## config.mk

```make
export PLATFORM = ihp-sg13g2
export DESIGN_NAME = hazard_ctrl
export DESIGN_NICKNAME = d
export VERILOG_FILES = /design/src/rtl/hazard_ctrl_pkg.sv /design/src/rtl/hazard_cmp.sv /design/src/rtl/hazard_ctrl.sv
export SDC_FILE = /design/constraint.sdc
export NUM_CORES = 1
export LEC_CHECK = 0
export BUFFER_PORTS_ARGS = -buffer_cell sg13g2_buf_2
export CORE_AREA = 30 30 125 128
export CTS_CLUSTER_SIZE = 7
export DETAILED_ROUTE_END_ITERATION = 12
export DIE_AREA = 0 0 155 158
export PLACE_DENSITY = 0.54
export REMOVE_ABC_BUFFERS = 1
export SLEW_MARGIN = 40
export SYNTH_ARGS = -nofsm -noshare
export SYNTH_HDL_FRONTEND = slang
export SYNTH_SLANG_ARGS = --single-unit
```

## constraint.sdc

```tcl
create_clock -name clk -period 2.73 [get_ports clk]
set_input_delay 0.546 -clock clk [delete_from_list [all_inputs] [get_ports clk]]
set_output_delay 0.546 -clock clk [all_outputs]
set_load 0.005 [all_outputs]
```

## src/rtl/hazard_ctrl_pkg.sv

```systemverilog
// Shared hazard definitions: record layout, forwarding codes, bubble, saturating decrement.
// Latency: none (types, constants, pure function only).
// Backpressure: n/a.
package hazard_ctrl_pkg;

    // Saturating decrement of a 2-bit time-to-forwardable count.
`ifndef HAZARD_SAT_DEC
`define HAZARD_SAT_DEC(x) (((x) == 2'd0) ? 2'd0 : ((x) - 2'd1))
`endif

    localparam int REG_W = 5;
    localparam int CNT_W = 2;

    // Forwarding select codes driven to the D-stage operand muxes.
    localparam logic [1:0] FWD_RF = 2'd0;
    localparam logic [1:0] FWD_E  = 2'd1;
    localparam logic [1:0] FWD_M  = 2'd2;
    localparam logic [1:0] FWD_W  = 2'd3;

    // Shadow of one in-flight producer: destination and cycles left until forwardable.
    typedef struct packed {
        logic [REG_W-1:0] r_new;
        logic [CNT_W-1:0] cnt;
    } rec_t;

    localparam rec_t REC_BUBBLE = '{r_new: '0, cnt: '0};

    function automatic logic [CNT_W-1:0] sat_dec(input logic [CNT_W-1:0] c);
        return `HAZARD_SAT_DEC(c);
    endfunction

endpackage

```

## src/rtl/hazard_cmp.sv

```systemverilog
// Per-operand hazard check: stall request and forwarding select from E/M/W records.
// Latency: purely combinational, zero cycles.
// Backpressure: none; result feeds the top-level stall OR.
module hazard_cmp
    import hazard_ctrl_pkg::*;
(
    input  logic [REG_W-1:0] r_use,
    input  logic [CNT_W-1:0] t_use,
    input  rec_t             e_rec,
    input  rec_t             m_rec,
    input  rec_t             w_rec,
    output logic             stall,
    output logic [1:0]       fwd_sel
);

    logic e_hit;
    logic m_hit;
    logic w_hit;

    // Register 0 is hardwired zero, so it never names a producer.
    assign e_hit = (r_use != '0) && (e_rec.r_new == r_use);
    assign m_hit = (r_use != '0) && (m_rec.r_new == r_use);
    assign w_hit = (r_use != '0) && (w_rec.r_new == r_use);

    // Youngest matching stage wins; a not-yet-ready producer forces the register-file path.
    always_comb begin
        stall   = 1'b0;
        fwd_sel = FWD_RF;
        if (e_hit) begin
            stall   = (e_rec.cnt > t_use);
            fwd_sel = (e_rec.cnt == '0) ? FWD_E : FWD_RF;
        end else if (m_hit) begin
            stall   = (m_rec.cnt > t_use);
            fwd_sel = (m_rec.cnt == '0) ? FWD_M : FWD_RF;
        end else if (w_hit) begin
            fwd_sel = (w_rec.cnt == '0) ? FWD_W : FWD_RF;
        end
    end

endmodule

```

## src/rtl/hazard_ctrl.sv

```systemverilog
// Stall/forwarding controller for the 5-stage pipeline; optional HAZARD_MD_STALL_EN adds mult/div busy stall.
// Latency: stall/fwd_sel combinational from D tuple; E/M/W records update on the next rising edge.
// Backpressure: stall holds PC and F/D and injects a bubble into E; M and W always advance.
module hazard_ctrl
    import hazard_ctrl_pkg::*;
(
    input  logic             clk,
    input  logic             reset,
    input  logic [REG_W-1:0] d_r_new,
    input  logic [CNT_W-1:0] d_t_new,
    input  logic [REG_W-1:0] d_r_use1,
    input  logic [REG_W-1:0] d_r_use2,
    input  logic [CNT_W-1:0] d_t_use1,
    input  logic [CNT_W-1:0] d_t_use2,
`ifdef HAZARD_MD_STALL_EN
    input  logic             d_is_md,
    input  logic             md_busy,
`endif
    output logic             stall,
    output logic [1:0]       fwd_sel1,
    output logic [1:0]       fwd_sel2,
    output logic [REG_W-1:0] e_r_new,
    output logic [REG_W-1:0] m_r_new,
    output logic [REG_W-1:0] w_r_new
);

    rec_t e_rec;
    rec_t m_rec;
    rec_t w_rec;
    logic stall1;
    logic stall2;
    logic md_stall;

    hazard_cmp u_cmp1 (
        .r_use   (d_r_use1),
        .t_use   (d_t_use1),
        .e_rec   (e_rec),
        .m_rec   (m_rec),
        .w_rec   (w_rec),
        .stall   (stall1),
        .fwd_sel (fwd_sel1)
    );

    hazard_cmp u_cmp2 (
        .r_use   (d_r_use2),
        .t_use   (d_t_use2),
        .e_rec   (e_rec),
        .m_rec   (m_rec),
        .w_rec   (w_rec),
        .stall   (stall2),
        .fwd_sel (fwd_sel2)
    );

`ifdef HAZARD_MD_STALL_EN
    assign md_stall = d_is_md & md_busy;
`else
    assign md_stall = 1'b0;
`endif

    assign stall = stall1 | stall2 | md_stall;

    // Records advance every cycle; a stall only replaces the incoming E entry with a bubble.
    always_ff @(posedge clk) begin
        if (reset) begin
            e_rec <= REC_BUBBLE;
            m_rec <= REC_BUBBLE;
            w_rec <= REC_BUBBLE;
        end else begin
            if (stall) begin
                e_rec <= REC_BUBBLE;
            end else begin
                e_rec <= '{r_new: d_r_new, cnt: d_t_new};
            end
            m_rec <= '{r_new: e_rec.r_new, cnt: sat_dec(e_rec.cnt)};
            w_rec <= '{r_new: m_rec.r_new, cnt: '0};
        end
    end

    assign e_r_new = e_rec.r_new;
    assign m_r_new = m_rec.r_new;
    assign w_r_new = w_rec.r_new;

endmodule

```

# Word level (Yosys, flattened, before mapping)
# Cells that the tools add are included.
# classes
n_lt_le_gt_ge	4
n_eq_ne	6
n_reduce_logical	13
n_addsub	1
bitwise	1
n_mux	13
# op_table
operator	n
$eq A5 B5 Y1	6
$mux W2	8
$reduce_bool A5 Y1	2
$gt A2 B2 Y1	4
$logic_and A1 B1 Y1	6
$logic_not A2 Y1	3
$mux W1	5
$reduce_or A2 Y1	2
$sub A2 B1 Y2 const B	1
$or A1 B1 Y1	1
# totals
inputBits	23
reg_bits	21
wordCells	44

# Logic depth before layout (Yosys ltp)
# Gate-level depths: netlist (run 1).
# logic_depth
depth_word	6
ltp_mapped	6
ltp_nobuf	5

# Modules after synthesis
# A second synthesis (run 1) with hierarchy kept.
# hier_totals
cells_unflattened	134
area_unflattened_um2	2215.2
# modules_own_cells
module	cells_per_inst	n_inst	area_each_um2	seq_area_each_um2
hazard_ctrl	54	1	1232.0	930.8
hazard_cmp	40	2	491.6	0.0

# Worst setup path before layout (run 1)
# OpenSTA, ideal clock, no wires.
# synth_path
kind	in2out
startpoint	input port d_r_use2[1]
endpoint	output port stall
path_buffers	1
setup_slack_ps	1058
required_time_ps	2184
arrival_ps	1126
stages	6
cell_sequence	xor2_1 nor3_1 and3_1 a22oi_1 buf_2 nand2_1
# synth_via
elab_chain_len	5
elab_cells_between_ends	8
classes_between	2 x eq/ne; 2 x mux; 1 x bitwise; 3 x reduce/logical
# synth_lines
element	line	source
from (decl)	hazard_ctrl.sv:12	input logic [REG_W-1:0] d_r_use2,
$eq A5 B5 Y1 or $reduce_bool A5 Y1 (tied branches)	hazard_cmp.sv:22, hazard_cmp.sv:21	
$logic_and A1 B1 Y1	hazard_cmp.sv:22	assign m_hit = (r_use != '0) && (m_rec.r_new == r_use);
$mux W1	hazard_cmp.sv:32	end else if (m_hit) begin
$mux W1 *	hazard_cmp.sv:29	if (e_hit) begin
$or A1 B1 Y1 *	hazard_ctrl.sv:60	assign stall = stall1 | stall2 | md_stall;
to (decl)	hazard_ctrl.sv:19	output logic stall,
# Mark *: on every way between the ends. The rest lies on a longest branch, timed or not.

# Worst setup path after layout (run 1)
# layout_path
startpoint	input port d_r_use1[4]
endpoint	output port fwd_sel1[1]
# layout_via
elab_chain_len	5
elab_cells_between_ends	10
classes_between	3 x eq/ne; 3 x mux; 4 x reduce/logical
# layout_lines
element	line	source
from (decl)	hazard_ctrl.sv:11	input logic [REG_W-1:0] d_r_use1,
$eq A5 B5 Y1 or $reduce_bool A5 Y1 (tied branches)	hazard_cmp.sv:23, hazard_cmp.sv:21, hazard_cmp.sv:22	
$logic_and A1 B1 Y1	hazard_cmp.sv:23	assign w_hit = (r_use != '0) && (w_rec.r_new == r_use);
$mux W2	hazard_cmp.sv:35	end else if (w_hit) begin
$mux W2	hazard_cmp.sv:32	
$mux W2 *	hazard_cmp.sv:29	
to (decl)	hazard_ctrl.sv:20	output logic [1:0] fwd_sel1,
# Marked as above.

==> out/metrics.csv, run 1 <==
stage,metric,value,unit
sta,max-fanout violation count,0,
clocking,total CTS buffers,5,
synth,post-synth top area share,0.4091,
detailed_routing,via count,972,
sta,setup TNS,0,ns
synth,Netlist cell types,24,
detailed_routing,vias per inst,4.959,
synth,post-synthesis cell area,2275,um^2
die,Std-Cell Rows,25,
setup_path,Crit path depth,7,
detailed_routing,DR WL Metal3,2655,um
cells_and_area,fin nets,220,
detailed_routing,uppermost layer routed,Metal4,
clocking,clock latency on the worst-skew pair,0.18,ns
sta,clock skew,0.0008515,ns
power_and_ir_drop,Flop pwr share,0.662,
synth,most area-consuming cells after synthesis,"dfrbpq_1 41%, xor2_1 12%, xnor2_1 7.0%",
global_route,largest net degree at the start of global routing,8,
setup_path,CP Launch Point,d_r_use1[4],
cells_and_area,"commonest cells after routing, fill and taps aside","42 x buf_2, 19 x xor2_1, 19 x dfrbpq_1, 19 x tiehi, 17 x nor2b_1",
clocking,CTS Buffer Depth,2,
die,tap cells,0,
placed_design,GP Congestion,0.5399,
sta,RSZ-0062 raised after global routing,no,
sta,Final Setup Violations,0,
setup_path,"Arr. time, crit path",1.38,ns
power_and_ir_drop,Leak,390.6,nW
die,CORE AREA,8936,um^2
setup_path,CP Cell Sequence,buf_2 > xnor2_1 > nand3_1 > nor4_2 > mux2_1 > and2_1 > buf_2,
clocking,H-tree lvl count,2,
setup_path,Critical Path End Type,primary output,
power_and_ir_drop,pwr dens,215.0,nW/um^2
sta,fin crit share,0.7066,
cells_and_area,share of cells above drive strength 1,0.2755,
setup_path,worst setup path endpoint,fwd_sel1[1],
setup_path,Reg2Reg Setup Slack,1.57,ns
placed_design,Post-DP HPWL,4497,um
detailed_routing,DR WL/cell,26.21,um
worst_hold_path,worst min path class,reg -> reg,
cells_and_area,Filler cells,627,
power_and_ir_drop,maximum vdd drop,0.001521,V
sta,Final min period,1.929,ns
detailed_routing,Iteration-0 DRC Markers,18,
detailed_routing,DRC violations left,0,
placed_design,Placement Cell Area,2713,um^2
detailed_routing,Initial DRT Pass Iterations,3,
clocking,CTS resizes,0,
setup_path,"Slowest-stage cell, CP",mux2_1,
clocking,CTS tree,done,
cells_and_area,area delta synth->final,22.65,%
synth,Most used DFF post-synth,dfrbpq_1,
clocking,CTS sink count,19,
power_and_ir_drop,clock share of power,0.210,
synth,Syn Inst Count,140,
setup_path,reg-to-reg endpoint,e_r_new[3]$_SDFF_PP0_,
sta,final hold violation count,0,
power_and_ir_drop,power share of the combinational group,0.128,
clocking,Post-CTS Setup Repair Bufs,0,
clocking,hold_buf cts,0,
die,die area,24490,um^2
power_and_ir_drop,switching part of the total power,0.1701,
detailed_routing,final wirelength,5138,um
run_status,status,"finished, final reports clean",
setup_path,Worst setup SP type,input pin,
placed_design,IO Port Bufs,42,
die,Starting Density,0.2546,
setup_path,worst reg2reg path startpoint,m_r_new[1]$_SDFF_PP0_,
detailed_routing,Metal2 WL,2478,um
synth,dominant cell type by area after synthesis,dfrbpq_1,
setup_path,crit-path max FO,4,
setup_path,CP Class,in -> out,
power_and_ir_drop,switching pwr,0.0001020,W
worst_hold_path,WHS Path Cells,1,
detailed_routing,Metal4 WL,3,um
cells_and_area,design area,2791,um^2
setup_path,Critical Path Most Common Cell,buf_2,
cells_and_area,"most common cell after layout, fill and taps aside",buf_2,
job,max_cap viols,0,
synth,Syn Area/Cell,16.25,um^2
setup_path,"CP delay by family, top",simple AND/OR/NAND/NOR gates,
power_and_ir_drop,cell internal pwr,0.0004976,W
setup_path,"Buf+Inv Stages, Crit Path",2,
die,I/O pins,43,
detailed_routing,post-route antenna net violation count,0,
sta,Worst-Margin Slew,0.2171,ns
synth,"FF+latch count, synth",19,
global_route,gr ovfl total,0,
die,Die H,158,um
setup_path,Reg2Reg Depth,6,
synth,"Seq/Total Area, Yosys",0.4091,
setup_path,Crit path largest cell delay,0.20,ns
global_route,first-pass GRT wire length,7401,um
sta,final number of max-transition violations,0,
setup_path,Critical Path RT,2.18,ns
cells_and_area,diode count,0,
clocking,Root Buffer,buf_4,
die,chip width,155,um
global_route,antenna violations before repair,0,
sta,Slew HR,0.9134,
global_route,GRT Total Usage,0.02944,
synth,yosys warns,1,
clocking,Worst-path clk slew,0.04,ns
global_route,vias in the first global route,1062,
sta,Peak Freq,518.4,MHz
==> worst min-delay path by stage <==
stage / start / to / slack [ns]
global placement: e_rec[0]$_SDFF_PP0_ / m_rec[0]$_SDFF_PP0_ / 0.30
floorplan: e_rec[0]$_SDFF_PP0_ / m_rec[0]$_SDFF_PP0_ / 0.26
detailed placement: e_rec[0]$_SDFF_PP0_ / m_rec[0]$_SDFF_PP0_ / 0.30
global route: e_rec[0]$_SDFF_PP0_ / m_rec[0]$_SDFF_PP0_ / 0.33
CTS: e_rec[0]$_SDFF_PP0_ / m_rec[0]$_SDFF_PP0_ / 0.31
finish: e_rec[0]$_SDFF_PP0_ / m_rec[0]$_SDFF_PP0_ / 0.30
==> through the flow <==
stage / hold WS [ns] / total power [W] / instances / utilization / setup slack [ns]
after CTS: 0.3087 / 0.0006063 / 196 / 0.3123 / 0.7910
after global placement: 0.2993 / 0.0004796 / 190 / 0.3036 / 0.7819
after global routing: 0.3262 / 0.0006237 / 196 / 0.3123 / 0.7242
final: 0.3003 / 0.0006000 / 196 / 0.3123 / 0.8010
after floorplan: 0.2631 / 0.0004422 / 146 / - / 1.035
after detailed placement: 0.2976 / 0.0004796 / 190 / 0.3036 / 0.7918
==> cell usage after synthesis (3+ instances only) <==
master    instances
a22oi_1           4
and2_1            6
and3_1            8
buf_1            11
dfrbpq_1         19
inv_1             3
nand2_1           5
nand2b_1          4
nand3_1           6
nor2_1            6
nor2b_1          17
nor3_2            3
nor4_2            3
o21ai_1           5
xnor2_1          11
xor2_1           19
==> power by group through the flow <==
| stage | combinational, W | clock [W] | sequential, W |
|---|---|---|---|
| 2_1_floorplan | 0.0000432 | 0 | 0.000399 |
| 3_3_place_gp | 0.0000779 | 0 | 0.000402 |
| 3_5_place_dp | 0.0000780 | 0 | 0.000402 |
| 4_1_cts | 0.0000783 | 0.000130 | 0.000398 |
| 5_1_grt | 0.0000852 | 0.000140 | 0.000398 |
| 6_report | 0.0000770 | 0.000126 | 0.000397 |
==> registers in the layout, summed over array words and instances, names as in the netlist <==
name and cells:
e_r_new 5, e_rec 2, w_r_new 5, m_rec 2, m_r_new 5
==> final cells by class <==
type                    count  area [um^2]  share of cell area
repair buffers             44        395.5              0.1417
multi-input cells         105         1232              0.4415
clock inverters             1        5.443            0.001951
clock buffers               5        72.58             0.02601
inverters                   3        16.33            0.005852
tie cells                  19        137.9             0.04941
flip-flops and latches     19        930.8              0.3335
==> per-layer routing <==
layer,vias to the layer above,track usage
Metal5,-,0
Metal4,0,0
Metal1,566,-
Metal3,2,0.05395
Metal2,404,0.06465
==> logic make-up (layout without fill, tap and decap cells) <==
| logic type | after synthesis | count (layout) | synth area share |
|---|---|---|---|
| AOI/OAI and AO/OA | 9 | 9 | 0.03901 |
| muxes | 2 | 2 | 0.01595 |
| buffers and inverters | 15 | 53 | 0.04626 |
| xor gates and xnor gates | 30 | 30 | 0.1914 |
| DFF | 19 | 19 | 0.4091 |
| other | 1 | 19 | 0.003190 |
| and+or+nand+nor | 64 | 64 | 0.2951 |
Note: power is estimated with default switching activity, not from simulation.
==> inputs of run 2 (changes only) <==
==> constraint.sdc (replaced) <==
create_clock -name clk -period 1.85 [get_ports clk]
set_input_delay 0.37 -clock clk [delete_from_list [all_inputs] [get_ports clk]]
set_output_delay 0.37 -clock clk [all_outputs]
set_load 0.005 [all_outputs]
==> run 2 against run 1 <==
Compared with the run above:
- count of clock-buffer cells in the layout unchanged
- final area unchanged
- die area unchanged
- total power up 48%
- global-route usage up 0.12 points
- combinational power up 49%
- core utilization unchanged
- largest power group unchanged
==> out/metrics.csv, run 2 (synthesis gave the netlist of run 1 again) <==
stage,metric,value,unit,change
clocking,CTS tree,done,,
die,I/O pins,43,,unchanged
clocking,Post-CTS Setup Repair Bufs,0,,unchanged
clocking,CTS sink count,19,,unchanged
global_route,vias in the first global route,1124,,+5.8%
power_and_ir_drop,Flop pwr share,0.659,,-0.003
sta,clock skew,0.001588,ns,+0.0007363 ns
cells_and_area,diode count,0,,unchanged
placed_design,IO Port Bufs,42,,unchanged
placed_design,GP Congestion,0.5381,,-0.33%
setup_path,Critical Path RT,1.48,ns,-0.70 ns
clocking,H-tree lvl count,2,,unchanged
sta,Peak Freq,623.5,MHz,
setup_path,Worst setup SP type,input pin,,
cells_and_area,"most common cell after layout, fill and taps aside",buf_2,,
power_and_ir_drop,power share of the combinational group,0.130,,+0.002
die,chip width,155,um,unchanged
setup_path,"Arr. time, crit path",1.23,ns,-0.15 ns
sta,worst hold slack,0.3116,ns,+0.01126 ns
placed_design,Post-DP HPWL,4594,um,+2.2%
global_route,largest net degree at the start of global routing,8,,unchanged
sta,Slew HR,0.9113,,-0.002147
clocking,Root Buffer,buf_4,,
detailed_routing,via count,978,,+0.62%
sta,fin crit share,0.8670,,
global_route,first-pass GRT wire length,7840,um,+5.9%
sta,final number of max-transition violations,0,,unchanged
setup_path,Reg2Reg Setup Slack,0.67,ns,-0.90 ns
die,Starting Density,0.2546,,unchanged
sta,final hold violation count,0,,unchanged
global_route,antenna violations before repair,0,,unchanged
power_and_ir_drop,pwr dens,318.7,nW/um^2,+48%
worst_hold_path,worst min path class,reg -> reg,,
power_and_ir_drop,clock share of power,0.212,,+0.002
run_status,status,"finished, final reports clean",,
detailed_routing,post-route antenna net violation count,0,,unchanged
setup_path,Critical Path End Type,primary output,,
setup_path,crit-path max FO,4,,unchanged
power_and_ir_drop,total chip power,0.0008894,W,+48%
power_and_ir_drop,switching part of the total power,0.1740,,+0.003945
die,tap cells,0,,unchanged
sta,max-fanout violation count,0,,unchanged
sta,Final Setup Violations,0,,unchanged
clocking,Worst-path clk slew,0.04,ns,about the same
sta,Final min period,1.604,ns,
power_and_ir_drop,cell internal pwr,0.0007342,W,+48%
power_and_ir_drop,Leak,391.8,nW,+0.30%
clocking,CTS Buffer Depth,2,,unchanged
global_route,gr ovfl total,0,,unchanged
detailed_routing,Iteration-0 DRC Markers,23,,+5
sta,setup TNS,0,ns,unchanged
clocking,hold_buf cts,0,,unchanged
job,max_cap viols,0,,unchanged
die,CORE AREA,8936,um^2,unchanged
detailed_routing,DR WL/cell,27.25,um,+4.0%
detailed_routing,Initial DRT Pass Iterations,4,,+1
cells_and_area,final core utilization,0.3123,,unchanged
power_and_ir_drop,switching pwr,0.0001547,W,+52%
setup_path,CP Class,in -> out,,
die,Std-Cell Rows,25,,unchanged
cells_and_area,fin nets,220,,unchanged
clocking,clock latency on the worst-skew pair,0.18,ns,about the same
cells_and_area,design area,2791,um^2,unchanged
cells_and_area,"commonest cells after routing, fill and taps aside","42 x buf_2, 19 x xor2_1, 19 x dfrbpq_1, 19 x tiehi, 17 x nor2b_1",,
cells_and_area,area delta synth->final,22.65,%,unchanged
detailed_routing,DRC violations left,0,,unchanged
sta,Worst-Margin Slew,0.2224,ns,+0.005384 ns
detailed_routing,final wirelength,5341,um,+4.0%
clocking,CTS resizes,0,,unchanged
clocking,total CTS buffers,5,,unchanged
detailed_routing,vias per inst,4.990,,+0.62%
die,die area,24490,um^2,unchanged
cells_and_area,share of cells above drive strength 1,0.2755,,unchanged
die,Die H,158,um,unchanged
global_route,GRT Total Usage,0.03063,,+0.001192
power_and_ir_drop,maximum vdd drop,0.001971,V,+30%
placed_design,Placement Cell Area,2713,um^2,unchanged
sta,RSZ-0062 raised after global routing,no,,
run 2: cell counts in the layout (fill, tap and decap cells not counted):
No cell type changed its count.
run 2: per-layer routing:
| metal | global-route usage | wire (um) | up-vias |
|---|---|---|---|
| Metal1 | - | - | 561 |
| Metal2 | 0.06921 | 2671 | 415 |
| Metal3 | 0.05467 | 2668 | 2 |
| Metal4 | 0 | 1 | 0 |
| Metal5 | 0 | 0 | - |
run 2: critical path: stages:
cell,delay (ns)
buf_2,0.10
xnor2_1,0.10
nand3_1,0.13
nor4_2,0.18
mux2_1,0.20
and2_1,0.08
buf_2,0.08
run 2: cell type report:
type / instances / area [um^2]
clock inverters: 1 / 5.443
tie cells: 19 / 137.9
multi-input cells: 105 / 1232
flip-flops and latches: 19 / 930.8
clock buffers: 5 / 72.58
inverters: 3 / 16.33
repair buffers: 44 / 395.5
fillers: 622 / 6145
run 2: metrics by stage:
| step | setup WS (ns) | std cells |
|---|---|---|
| finish | 0.2460 | 196 |
| global placement | 0.2379 | 190 |
| detailed placement | 0.2421 | 190 |
| floorplan | 0.5072 | 146 |
| CTS | 0.2362 | 196 |
| global route | 0.1967 | 196 |
run 2: path summary, 6_finish.rpt:
kind | start | to | cells past startpoint
worst max-delay path | d_r_use1[4] | fwd_sel1[1] | 7
worst min-delay path | e_rec[0]$_SDFF_PP0_ | m_rec[0]$_SDFF_PP0_ | 1
worst max register to register | m_r_new[4]$_SDFF_PP0_ | e_r_new[0]$_SDFF_PP0_ | 6
worst min register to register | e_rec[0]$_SDFF_PP0_ | m_rec[0]$_SDFF_PP0_ | 1
run 2: power by group through the flow:
stage / Clock (W) / Sequential, W / Combinational, W
6_report: 0.000188 / 0.000586 / 0.000115
5_1_grt: 0.000207 / 0.000588 / 0.000128
4_1_cts: 0.000194 / 0.000587 / 0.000117
3_5_place_dp: 0 / 0.000593 / 0.000116
3_3_place_gp: 0 / 0.000592 / 0.000116
2_1_floorplan: 0 / 0.000589 / 0.0000637
==> inputs of run 3 (changes only) <==
--- a/config.mk
+++ b/config.mk
@@ -5,14 +5,13 @@
 export SDC_FILE = /design/constraint.sdc
 export NUM_CORES = 1
 export LEC_CHECK = 0
+export ABC_AREA = 1
 export BUFFER_PORTS_ARGS = -buffer_cell sg13g2_buf_2
 export CORE_AREA = 30 30 125 128
 export CTS_CLUSTER_SIZE = 7
 export DETAILED_ROUTE_END_ITERATION = 12
 export DIE_AREA = 0 0 155 158
-export PLACE_DENSITY = 0.54
 export REMOVE_ABC_BUFFERS = 1
-export SLEW_MARGIN = 40
 export SYNTH_ARGS = -nofsm -noshare
 export SYNTH_HDL_FRONTEND = slang
 export SYNTH_SLANG_ARGS = --single-unit
==> run 3 against run 2 <==
Compared with the run above:
- count of clock-buffer cells in the layout unchanged
- final area up 0.19%
- worst hold slack better by 0.0063 ns
- critical path depth up 4
- largest cell class unchanged
- largest power group unchanged
==> out/metrics.csv, run 3 <==
stage,metric,value,unit,change
run_status,status,"finished, final reports clean",,
global_route,largest net degree at the start of global routing,9,,+1
power_and_ir_drop,Leak,389.0,nW,-0.71%
clocking,H-tree lvl count,2,,unchanged
cells_and_area,"commonest cells after routing, fill and taps aside","42 x buf_2, 21 x xnor2_1, 19 x dfrbpq_1, 19 x tiehi, 17 x nand2_1",,
cells_and_area,diode count,0,,unchanged
synth,most area-consuming cells after synthesis,"dfrbpq_1 41%, xnor2_1 13%, xor2_1 5.7%",,
clocking,Post-CTS Setup Repair Bufs,0,,unchanged
detailed_routing,post-route antenna net violation count,0,,unchanged
sta,RSZ-0062 raised after global routing,no,,
sta,Slew HR,0.9143,,+0.003062
synth,post-synth top area share,0.4071,,-0.001975
die,I/O pins,43,,unchanged
die,Die H,158,um,unchanged
cells_and_area,share of cells above drive strength 1,0.2972,,+0.02166
clocking,CTS Buffer Depth,2,,unchanged
job,max_cap viols,0,,unchanged
clocking,clock latency on the worst-skew pair,0.19,ns,about the same
clocking,CTS resizes,0,,unchanged
synth,Syn Inst Count,156,,+11%
setup_path,Reg2Reg Depth,9,,+3
worst_hold_path,WHS Path Cells,1,,unchanged
sta,setup TNS,0,ns,unchanged
placed_design,IO Port Bufs,42,,unchanged
die,CORE AREA,8936,um^2,unchanged
sta,fin crit share,0.8390,,-0.02802
placed_design,dpl cells,206,,+8.4%
synth,top-count cell post-synth,xnor2_1,,
global_route,first-pass GRT wire length,7574,um,-3.4%
die,Starting Density,0.2558,,+0.001218
die,tap cells,0,,unchanged
sta,Final min period,1.552,ns,-0.05184 ns
sta,Final WS setup,0.2979,ns,+0.05184 ns
global_route,gr ovfl total,0,,unchanged
detailed_routing,Iteration-0 DRC Markers,39,,+70%
detailed_routing,final wirelength,5358,um,+0.32%
detailed_routing,DRC violations left,0,,unchanged
clocking,CTS sink count,19,,unchanged
synth,Commonest cells post-synth,"21 x xnor2_1, 19 x dfrbpq_1, 17 x nand2_1",,
placed_design,GP Congestion,0.5329,,-0.97%
cells_and_area,"most common cell after layout, fill and taps aside",buf_2,,
die,chip width,155,um,unchanged
synth,yosys warns,1,,unchanged
clocking,hold_buf cts,0,,unchanged
placed_design,dpl ws,0.3051,ns,+0.06301 ns
sta,clock skew,0.0008793,ns,-0.0007086 ns
die,Std-Cell Rows,25,,unchanged
cells_and_area,area delta synth->final,22.30,%,
sta,final hold violation count,0,,unchanged
power_and_ir_drop,pwr dens,321.3,nW/um^2,+0.81%
global_route,antenna violations before repair,0,,unchanged
global_route,GRT Total Usage,0.03047,,-0.0001645
detailed_routing,DR WL/cell,25.27,um,-7.3%
sta,final number of max-transition violations,0,,unchanged
detailed_routing,via count,1046,,+7.0%
synth,dominant cell type by area after synthesis,dfrbpq_1,,
detailed_routing,Initial DRT Pass Iterations,4,,unchanged
sta,Peak Freq,644.3,MHz,+3.3%
setup_path,"Arr. time, crit path",1.18,ns,-0.05 ns
die,die area,24490,um^2,unchanged
cells_and_area,fin nets,236,,+7.3%
setup_path,crit-path max FO,4,,unchanged
synth,"Seq/Total Area, Yosys",0.4071,,-0.001975
synth,Syn Area/Cell,14.65,um^2,-9.8%
cells_and_area,number of non-filler instances in the completed layout,212,,+8.2%
setup_path,Worst setup SP type,input pin,,
setup_path,Critical Path RT,1.48,ns,about the same
worst_hold_path,worst min path class,reg -> reg,,
synth,Netlist cell types,22,,-8.3%
synth,Most used DFF post-synth,dfrbpq_1,,
clocking,Worst-path clk slew,0.04,ns,about the same
synth,"FF+latch count, synth",19,,unchanged
cells_and_area,final core utilization,0.3129,,+0.0006090
setup_path,CP Class,in -> out,,
clocking,Root Buffer,buf_4,,
power_and_ir_drop,maximum vdd drop,0.003400,V,+72%
sta,worst hold slack,0.3179,ns,+0.006270 ns
sta,Final Setup Violations,0,,unchanged
global_route,vias in the first global route,1110,,-1.2%
synth,post-synthesis cell area,2286,um^2,+0.48%
cells_and_area,Filler cells,623,,+0.16%
detailed_routing,vias per inst,4.934,,-1.1%
clocking,total CTS buffers,5,,unchanged
sta,max-fanout violation count,0,,unchanged
sta,Worst-Margin Slew,0.2148,ns,-0.007679 ns
placed_design,Post-DP HPWL,4659,um,+1.4%
setup_path,Critical Path End Type,primary output,,
clocking,CTS tree,done,,
[run 3: final cells by class]
type	instances	area (um^2)	share of cell area
multi-input cells	114	1199	0.4289
flip-flops and latches	19	930.8	0.3329
repair buffers	44	395.5	0.1415
tie cells	19	137.9	0.04932
clock buffers	5	72.58	0.02596
inverters	10	54.43	0.01947
clock inverters	1	5.443	0.001947
[run 3: final timing paths]
| path | from | endpoint | slack (ns) |
|---|---|---|---|
| setup / recovery | d_r_use2[2] | fwd_sel2[0] | 0.30 |
| hold / removal | e_rec[0]$_SDFF_PP0_ | m_rec[0]$_SDFF_PP0_ | 0.32 |
| setup reg to reg | e_r_new[1]$_SDFF_PP0_ | e_r_new[3]$_SDFF_PP0_ | 0.62 |
| hold reg to reg | e_rec[0]$_SDFF_PP0_ | m_rec[0]$_SDFF_PP0_ | 0.32 |
[run 3: routing by layer]
| layer | track usage | wire (um) | up-vias |
|---|---|---|---|
| Metal1 | - | - | 585 |
| Metal2 | 0.08100 | 2976 | 450 |
| Metal3 | 0.04520 | 2331 | 11 |
| Metal4 | 0 | 51 | 0 |
| Metal5 | 0 | 0 | - |
[run 3: logic make-up after synthesis]
logic type / after synthesis / share of synthesized area
compound gates: 9 / 0.03571
flops: 19 / 0.4071
xor+xnor: 30 / 0.1905
buf+inv: 22 / 0.06508
other cells: 1 / 0.003175
simple gates: 75 / 0.2984
[run 3: per-stage QoR]
step           cell area, um^2   power, W
2_1_floorplan             2322  0.0006578
3_3_place_gp              2718  0.0007119
3_5_place_dp              2718  0.0007134
4_1_cts                   2796  0.0009064
5_1_grt                   2796  0.0009348
6_report                  2796  0.0008983
[run 3: worst max-delay path, stage by stage]
cell	delay, ns
buf_2	0.08
nor2_1	0.07
nand2b_1	0.08
nor2_2	0.08
inv_1	0.04
nand3_1	0.04
nor2_1	0.06
inv_1	0.04
nand4_1	0.14
o21ai_1	0.08
buf_2	0.11
[run 3: power by group]
part	total (W)	switching, W	internal [W]
Sequential	0.000585	0.0000121	0.000573
Combinational	0.000121	0.0000583	0.0000625
Clock	0.000192	0.0000913	0.000101
